[config.mk]
export PLATFORM = ihp-sg13g2
export DESIGN_NAME = subtractor_32b_serial
export DESIGN_NICKNAME = d
export VERILOG_FILES = /design/src/rtl/subtractor_32b_serial.sv
export SDC_FILE = /design/constraint.sdc
export NUM_CORES = 1
export LEC_CHECK = 0
export ABC_AREA = 1
export BUFFER_PORTS_ARGS = -buffer_cell sg13g2_buf_2
export CAP_MARGIN = 20
export CELL_PAD_IN_SITES_DETAIL_PLACEMENT = 2
export CELL_PAD_IN_SITES_GLOBAL_PLACEMENT = 2
export CORE_UTILIZATION = 25
export CTS_CLUSTER_DIAMETER = 150
export DETAILED_ROUTE_END_ITERATION = 8
export PLACE_DENSITY = 0.68
export SYNTH_ARGS = -nofsm -noshare
export SYNTH_HDL_FRONTEND = slang
export SYNTH_SLANG_ARGS = --single-unit
[constraint.sdc]
create_clock -name clk -period 1.5 [get_ports clk]
set_input_delay 0.225 -clock clk [delete_from_list [all_inputs] [get_ports clk]]
set_output_delay 0.225 -clock clk [all_outputs]
set_load 0.05 [all_outputs]
[src/rtl/subtractor_32b_serial.sv]
// Digit-serial two's-complement subtractor: diff = a - b - b_in, d bits per cycle,
// least-significant digit first, with a start/busy/done handshake and held results.
module subtractor_32b_serial #(
    parameter int w = 32,
    parameter int d = 8
) (
    input  logic         clk,
    input  logic         rst_n,
    input  logic         start,
    input  logic [w-1:0] a,
    input  logic [w-1:0] b,
    input  logic         b_in,
    output logic [w-1:0] diff,
    output logic         b_out,
    output logic         overflow,
    output logic         busy,
    output logic         done
);

    localparam int n_dig = w / d;
    localparam int cnt_w = (n_dig > 1) ? $clog2(n_dig) : 1;

    typedef enum logic {
        IDLE,
        RUN
    } state_t;

    state_t state, next_state;

    logic [w-1:0]     a_sh;
    logic [w-1:0]     b_sh;
    logic [w-1:0]     work;
    logic [w-1:0]     work_next;
    logic             br;
    logic             a_sign;
    logic             b_sign;
    logic [cnt_w-1:0] cnt;
    logic [d:0]       dig_full;
    logic             last;
    logic             accept;
    logic             finish;

    // Operands are shifted right each cycle, so digit k always sits in the low d bits.
    always_comb begin
        dig_full  = {1'b0, a_sh[d-1:0]} - {1'b0, b_sh[d-1:0]} - {{d{1'b0}}, br};
        work_next = (work >> d) | (w'(dig_full[d-1:0]) << (w - d));
        last      = (cnt == cnt_w'(n_dig - 1));
    end

    always_ff @(posedge clk or negedge rst_n) begin
        if (!rst_n) begin
            state <= IDLE;
        end else begin
            // NOTE: state registers use non-blocking assignment so every flop samples
            // pre-edge values regardless of the order blocks are evaluated in.
            state <= next_state;
        end
    end

    always_comb begin
        // NOTE: every output of this block gets a default first; a path that left
        // one unassigned would infer a latch.
        next_state = state;
        accept     = 1'b0;
        finish     = 1'b0;
        case (state)
            IDLE: begin
                if (start) begin
                    accept     = 1'b1;
                    next_state = RUN;
                end
            end
            RUN: begin
                if (last) begin
                    finish     = 1'b1;
                    next_state = IDLE;
                end
            end
            default: next_state = IDLE;
        endcase
    end

    assign busy = (state == RUN);

    always_ff @(posedge clk or negedge rst_n) begin
        if (!rst_n) begin
            a_sh     <= '0;
            b_sh     <= '0;
            work     <= '0;
            br       <= 1'b0;
            a_sign   <= 1'b0;
            b_sign   <= 1'b0;
            cnt      <= '0;
            diff     <= '0;
            b_out    <= 1'b0;
            overflow <= 1'b0;
            done     <= 1'b0;
        end else begin
            done <= finish;
            if (accept) begin
                a_sh   <= a;
                b_sh   <= b;
                br     <= b_in;
                a_sign <= a[w-1];
                b_sign <= b[w-1];
                work   <= '0;
                cnt    <= '0;
            end else if (state == RUN) begin
                a_sh <= a_sh >> d;
                b_sh <= b_sh >> d;
                br   <= dig_full[d];
                work <= work_next;
                cnt  <= last ? '0 : cnt + cnt_w'(1);
            end
            // Results are published only on completion and otherwise hold.
            if (finish) begin
                diff     <= work_next;
                b_out    <= dig_full[d];
                overflow <= (a_sign != b_sign) && (work_next[w-1] != a_sign);
            end
        end
    end

endmodule

==> summary.txt, run 1 <==
Drt
  • Post-DRT Antenna Nets: 0
  • Final WL: 23550 um
  • Via Count: 4541
  • Initial DRC count: 109
  • Vias per Instance: 5.538
  • Per-cell routed wire length: 28.72 um
  • Routed length on Metal2: between 10000 and 15000 um
  • Metal3 WL: ~11000 um
  • Routed Metal4 length: 15 um
  • Post-route DRC violation count: 0
  • TritonRoute pass-1 iters: 4

Synth
  • Largest area contributor in the netlist: dfrbpq_1
  • Yosys warns: 1
  • Post-synthesis register bit count: approximately 130
  • Synth unique cells: 21
  • Yosys top cell area share: 61.40%
  • Syn Std Cell Area: approximately 0.010 mm^2
  • Synth Net Count: 682
  • Avg Cell Area, Syn: 16.76 um^2
  • Synth area leaders: dfrbpq_1 (61%), nand2_1 (16%), o21ai_1 (6.3%), nand3_1 (4.8%), inv_1 (2.4%)
  • Post-Synthesis Cells: between 600 and 700
  • Seq/Total Area, Yosys: 61.40%

Clocking
  • CTS H-tree depth: 5
  • Clock Sinks: 129
  • # hold bufs at CTS: 0
  • Reg clk slew, reported paths: 0.02 ns
  • CTS root buf: buf_8
  • Clock Path Buffers: 3
  • CTS buffer count: 49
  • Clock latency on the worst-skew pair: between 0.3 and 0.4 ns
  • CTS tree: built

Status
  • Violated checks: max-fanout violations
  • Run status: complete, but fails checks

Global route
  • Routing usage on Metal2: 13.64%
  • Top Usage Layer GRT: Metal2
  • First-pass GRT wire length: between 30000 and 40000 um
  • Initial antenna violation count: 0
  • Global route overflow: 0
  • GRT Overall Usage: ~5.6%
  • Metal3 GRT Util: around 9.3%
  • Largest net degree at the start of global routing: 17
  • Number of global-route vias before repair: 5388
  • Metal4 Usage GRT: 0%

Placement
  • Placed cell areas: 0.01165 mm^2
  • Gpl congestion: 0.5276
  • Port Buffer Count: 103
  • Post-Place Cells: 769
  • Post-DP HPWL: 18400 um

STA
  • Worst slew pin tran: between 0.3 and 0.4 ns
  • Fin Setup TNS: 0 ns
  • Fmax: approximately 740 MHz
  • RSZ-0062 raised after global routing: no
  • Rel. slew slack: between 80% and 90%
  • Final setup fails: 0
  • Final Hold Fails: 0
  • Worst Skew: 0.003404 ns
  • Slew Viols, Final: 0
  • Max-fanout violation count: 1
  • Crit path time final: approximately 1.4 ns
  • Period utilization: 90.08%

Critical path
  • R2R setup slack: about 0.15 ns
  • Crit. Startpoint: b_sh[0]
  • Crit path top cell by count: nand2_2
  • CP max stage delay: 0.21 ns
  • Reg2Reg Capture Point: overflow
  • CP arrival: 1.60 ns
  • CP Class: reg2reg
  • Worst-path maximum fanout: 3
  • WP buf/inv: 0
  • Crit-path slowest cell: o21ai_1
  • CP delay by family, top: simple AND/OR/NAND/NOR gates
  • Crit. End Element: register
  • Crit start category: register
  • Reg2Reg Launch Point: b_sh[0]
  • Worst r2r path cells: 13
  • Required time of the critical path: 1.75 ns
  • CP Cell Sequence: nor2_2 > a21oi_2 > nor2_2 > a21oi_2 > o21ai_1 > nand2_2 > nand2_2 > nand2_2 > nand2_2 > nand3_1 > nand3_1 > nand3_1 > nand2_1

Pwr
  • Leakage Power: between 1500 and 2000 nW
  • Sw Ratio: between 20% and 30%
  • Logic pwr share: 24.5%
  • Pwr per Cell Area: ~1200 mW/mm^2
  • Internal cell power: 11.01 mW
  • P_sw: 4.178 mW
  • Clock share of power: 29.1%
  • Total power: 15.19 mW
  • VDD IR max: between 100 and 150 mV
  • Reg power frac: 46.3%

Floorplan
  • Die Area: 0.05660 mm^2
  • Width of the die: 237.9 um
  • I/O pin count: 104
  • Initial Utilization: 25.36%
  • Core area: 0.04058 mm^2
  • Die span in y: approximately 240 um
  • Number of well taps: 0
  • Core Rows: 53

Cells and area
  • Area Overhead vs Synth: 27.89%
  • Fillcell total: ~2800
  • Most common cell after layout, fill and taps aside: nand2_1
  • Final nets: 889
  • Ratio of cells with drive above 1 in the final layout: roughly 22%
  • Cell Count, Final, Fillers Out: 820
  • ANT cells: 0
  • Final instance area: between 0.01 and 0.015 mm^2
  • Most frequent cells in the layout: nand2_1 (220), dfrbpq_1 (129), buf_2 (115)

Job
  • Max Cap Viol: 0

Hold path
  • WHS Path Cells: 3
  • Hold wc startpoint: a[24]
  • Worst Hold End: a_sh[24]
  • Worst min path class: in2reg
[synth_stat cells (all sizes together)]
library cell / n
nand2: 230
dfrbpq: 129
o21ai: 71
nand3: 54
inv: 47
buf: 30
mux2: 11
nor2: 11
xnor2: 11
nor2b: 9
a21oi: 5
nand2b: 3
a22oi: 1
nor3: 1
xor2: 1
[stage by stage]
stage | utilization [%] | worst slack (ns) | hold WS (ns)
2_1_floorplan | - | 0.2696 | 0.2674
4_1_cts | 32.42 | 0.1105 | 0.01210
3_5_place_dp | 28.70 | 0.1340 | 0.2810
3_3_place_gp | 28.70 | 0.2405 | 0.2784
5_1_grt | 32.44 | 0.001308 | 0.008677
6_report | 32.44 | 0.1488 | 0.03403
[kinds of logic (layout without fill, tap and decap cells)]
kind of cell / after synthesis / in the layout / share of synthesized area [%]
simple gates: 308 / 308 / 23.32
flops: 129 / 129 / 61.40
compound gates: 77 / 77 / 6.910
buf+inv: 77 / 283 / 4.742
xor+xnor: 12 / 12 / 1.692
mux: 11 / 11 / 1.939
[what timing repair did]
| item | 4_1_cts | 5_1_grt |
|---|---|---|
| resized for setup | 0 | 0 |
| endpoints found under the setup margin | 0 | 1 |
| setup buffers | 0 | 1 |
[flip-flops by register name, summed over array words and instances, names as in the netlist]
| signal | flops |
|---|---|
| work | 24 |
| br | 1 |
| overflow | 1 |
| b_sh | 32 |
| b_sign | 1 |
| a_sh | 32 |
| b_out | 1 |
| done | 1 |
| busy | 1 |
| cnt | 2 |
| a_sign | 1 |
| diff | 32 |
[cell type report]
class	count	area [um^2]	area share [%]
flip-flops and latches	129	6320	48.01
multi-input cells	408	3485	26.48
repair buffers	186	1589	12.07
clock buffers	49	1504	11.43
inverters	47	259.5	1.971
clock inverters	1	5.443	0.04135
[power groups by stage]
stage / combinational, mW / sequential [mW] / clock [mW]
floorplan: 1.96 / 7.59 / 0
global placement: 3.69 / 7.07 / 0
detailed placement: 3.80 / 7.09 / 0
CTS: 3.82 / 7.07 / 4.49
global route: 4.19 / 7.16 / 4.67
finish: 3.73 / 7.04 / 4.43
[worst register-to-register path, delay by kind of cell (launching register included)]
kind	cells	stage delay (ns)
AO/OA/AOI/OAI	3	0.32
AND/OR/NAND/NOR	10	0.73
flip-flops	1	0.20
[per-layer routing]
layer | vias to the layer above | share of wire [%]
Metal5 | - | 0
Metal4 | 0 | 0.064
Metal3 | 4 | 45
Metal2 | 2054 | 55
Metal1 | 2483 | -
[worst max-delay path by stage]
stage / slack, ns / end / cells after the start
3_5_place_dp: 0.13 / overflow / 13
4_1_cts: 0.11 / overflow / 13
6_report: 0.15 / overflow / 13
3_3_place_gp: 0.24 / b_out / 11
5_1_grt: 0.001 / overflow / 13
2_1_floorplan: 0.27 / diff[25] / 7
Power figures use the tool's default switching activity.
==> run 2, diff against run 1 <==
--- a/config.mk
+++ b/config.mk
@@ -6,14 +6,14 @@
 export NUM_CORES = 1
 export LEC_CHECK = 0
 export ABC_AREA = 1
-export BUFFER_PORTS_ARGS = -buffer_cell sg13g2_buf_2
 export CAP_MARGIN = 20
 export CELL_PAD_IN_SITES_DETAIL_PLACEMENT = 2
 export CELL_PAD_IN_SITES_GLOBAL_PLACEMENT = 2
 export CORE_UTILIZATION = 25
 export CTS_CLUSTER_DIAMETER = 150
 export DETAILED_ROUTE_END_ITERATION = 8
-export PLACE_DENSITY = 0.68
+export DONT_BUFFER_PORTS = 1
+export PLACE_DENSITY = 0.64
 export SYNTH_ARGS = -nofsm -noshare
 export SYNTH_HDL_FRONTEND = slang
 export SYNTH_SLANG_ARGS = --single-unit
==> run 2 against run 1 <==
  * The run ends with negative hold slack, max-fanout violations unresolved
  * Final area is 2.5% lower
  * Non-clock buffer count is 86 lower
  * Global-route usage is 0.15 points lower
  * Wire length is 1.7% lower
  * First-iteration DRC count is 39% higher
  * Core utilization is 0.82 points lower
  * Clock skew is 0.0022 ns higher
  * Register-to-register slack better by 0.02 ns
  * Sequential power is 10% higher
  * Power is 1.5% lower
  * Largest power group unchanged
==> summary.txt, run 2 (same netlist as run 1, synthesis figures left out) <==
Critical path
  • CP max stage delay: between 0.2 and 0.3 ns
  • Crit. Startpoint: busy
  • Worst path depth: 2
  • Worst r2r path cells: 13
  • CP Cell Sequence: buf_1 > buf_2
  • Worst-path maximum fanout: 8
  • Required time of the critical path: 1.27 ns
  • Reg2Reg Launch Point: br
  • Crit start category: register
  • CP Class: reg2out
  • Worst Setup EP: busy
  • WP buf/inv: 2
  • Reg2Reg Capture Point: overflow
  • CP arrival: 1.13 ns
  • CP delay by family, top: buffers and inverters
  • Crit-path slowest cell: buf_2
  • R2R setup slack: 0.17 ns
  • Crit. End Element: primary output

Cells and area
  • Cell Count, Final, Fillers Out: roughly 730
  • Most frequent cells in the layout: nand2_1 (220), dfrbpq_1 (129), o21ai_1 (71)
  • Final nets: around 800
  • Ratio of cells with drive above 1 in the final layout: 10.35%
  • Most common cell after layout, fill and taps aside: nand2_1
  • Area Overhead vs Synth: 24.64%
  • Final instance area: between 0.01 and 0.015 mm^2
  • ANT cells: 0
  • Final core area utilization: 31.62%
  • Regs by FF count: a_sh: 32 flops, b_sh: 32 flops, diff: 32 flops

Job
  • Max Cap Viol: 0

Floorplan
  • Die Area: 0.05660 mm^2
  • Die span in y: around 240 um
  • Number of well taps: 0
  • Initial Utilization: between 20% and 30%
  • I/O pin count: around 100
  • Width of the die: 237.9 um
  • Core area: 0.04058 mm^2
  • Core Rows: 53

Global route
  • First-pass GRT wire length: 35900 um
  • Initial antenna violation count: 0
  • Global route overflow: 0
  • Number of global-route vias before repair: 4974
  • Largest net degree at the start of global routing: 126
  • GRT Overall Usage: 5.475%

STA
  • Max-fanout violation count: 1
  • Worst Skew: 0.005631 ns
  • Rel. slew slack: ~86%
  • Final Hold Fails: 4
  • Fin Setup TNS: 0 ns
  • RSZ-0062 raised after global routing: no
  • Worst slew pin tran: 0.3580 ns
  • Final WS setup: 0.1450 ns
  • WHS: -0.01854 ns
  • Slew Viols, Final: 0
  • Period utilization: 90.33%
  • Final setup fails: 0
  • Crit path time final: between 1 and 1.5 ns
  • Fmax: roughly 740 MHz

Hold path
  • Worst min path class: in2async

Drt
  • TritonRoute pass-1 iters: 5
  • Via Count: between 4000 and 5000
  • Post-route DRC violation count: 0
  • Per-cell routed wire length: 31.52 um
  • Post-DRT Antenna Nets: 0
  • Vias per Instance: 5.899
  • Initial DRC count: 151
  • Final WL: 23140 um

Placement
  • Port Buffer Count: 0
  • Post-DP HPWL: 16900 um
  • Post-Place Cells: 630
  • Gpl congestion: between 0.5 and 0.6
  • Placed cell areas: ~0.010 mm^2
  • Dpl ws: around 0.17 ns

Status
  • Violated checks: negative hold slack, max-fanout violations
  • Run status: complete, but fails checks

Clocking
  • CTS buffer count: between 40 and 50
  • CTS root buf: buf_8
  • Clock Sinks: 129
  • Reg clk slew, reported paths: 0.02 ns
  • Clock Path Buffers: 3
  • CTS tree: built
  • Clock latency on the worst-skew pair: around 0.37 ns
  • CTS H-tree depth: 5

Pwr
  • Pwr per Cell Area: 1166 mW/mm^2
  • Leakage Power: 1811 nW
  • VDD IR max: 15.72 mV
run 2: report_power, final:
part           internal, mW  switching [mW]
Combinational          1.11            1.64
Clock                  3.16            1.29
Sequential             6.55            1.21
run 2: area by class of cell:
type / instances / area, um^2
Clock buffer: 49 / 1504
Multi-Input combinational cell: 408 / 3485
Inverter: 47 / 259.5
Sequential cell: 129 / 6320
Timing Repair Buffer: 100 / 1256
Fill cell: 2745 / 27750
Clock inverter: 1 / 5.443
run 2: worst min-delay path by stage:
stage / startpoint / end / slack (ns) / cells after the start
3_3_place_gp: a_sh[27] / a_sh[27] / 0.28 / 2
2_1_floorplan: work[31] / work[31] / 0.27 / 2
4_1_cts: b[17] / b_sh[17] / 0.001 / 2
3_5_place_dp: work[14] / work[14] / 0.28 / 2
5_1_grt: a[4] / a_sh[4] / 0.008 / 2
6_report: rst_n / a_sh[27] / -0.02 / 0
run 2: layer usage:
| layer | vias to the layer above | routed length, um | global-route usage, % |
|---|---|---|---|
| Metal1 | 2311 | - | - |
| Metal2 | 2011 | 12820 | 13.72 |
| Metal3 | 8 | 10220 | 8.659 |
| Metal4 | 0 | 102 | 0.04567 |
| Metal5 | - | 0 | 0 |
run 2: timing repair:
item	in CTS	in global routing
hold buffers	54	0
endpoints found under the hold margin	59	0
resized for setup	0	1
setup buffers	0	0
setup endpoints to repair	0	1
run 2: metrics by stage:
step                      power [mW]  hold slack (ns)
after floorplan                9.542           0.2674
after global placement         10.38           0.2790
after detailed placement       10.55           0.2815
after CTS                      15.15         0.001016
after global routing           15.74         0.007597
final                          14.96         -0.01854
run 2: worst reg2reg max path: cells and delay by family (launching register included):
family	cells	stage delay [ns]
DFF	1	0.20
and+or+nand+nor	10	0.70
AOI/OAI and AO/OA	3	0.30
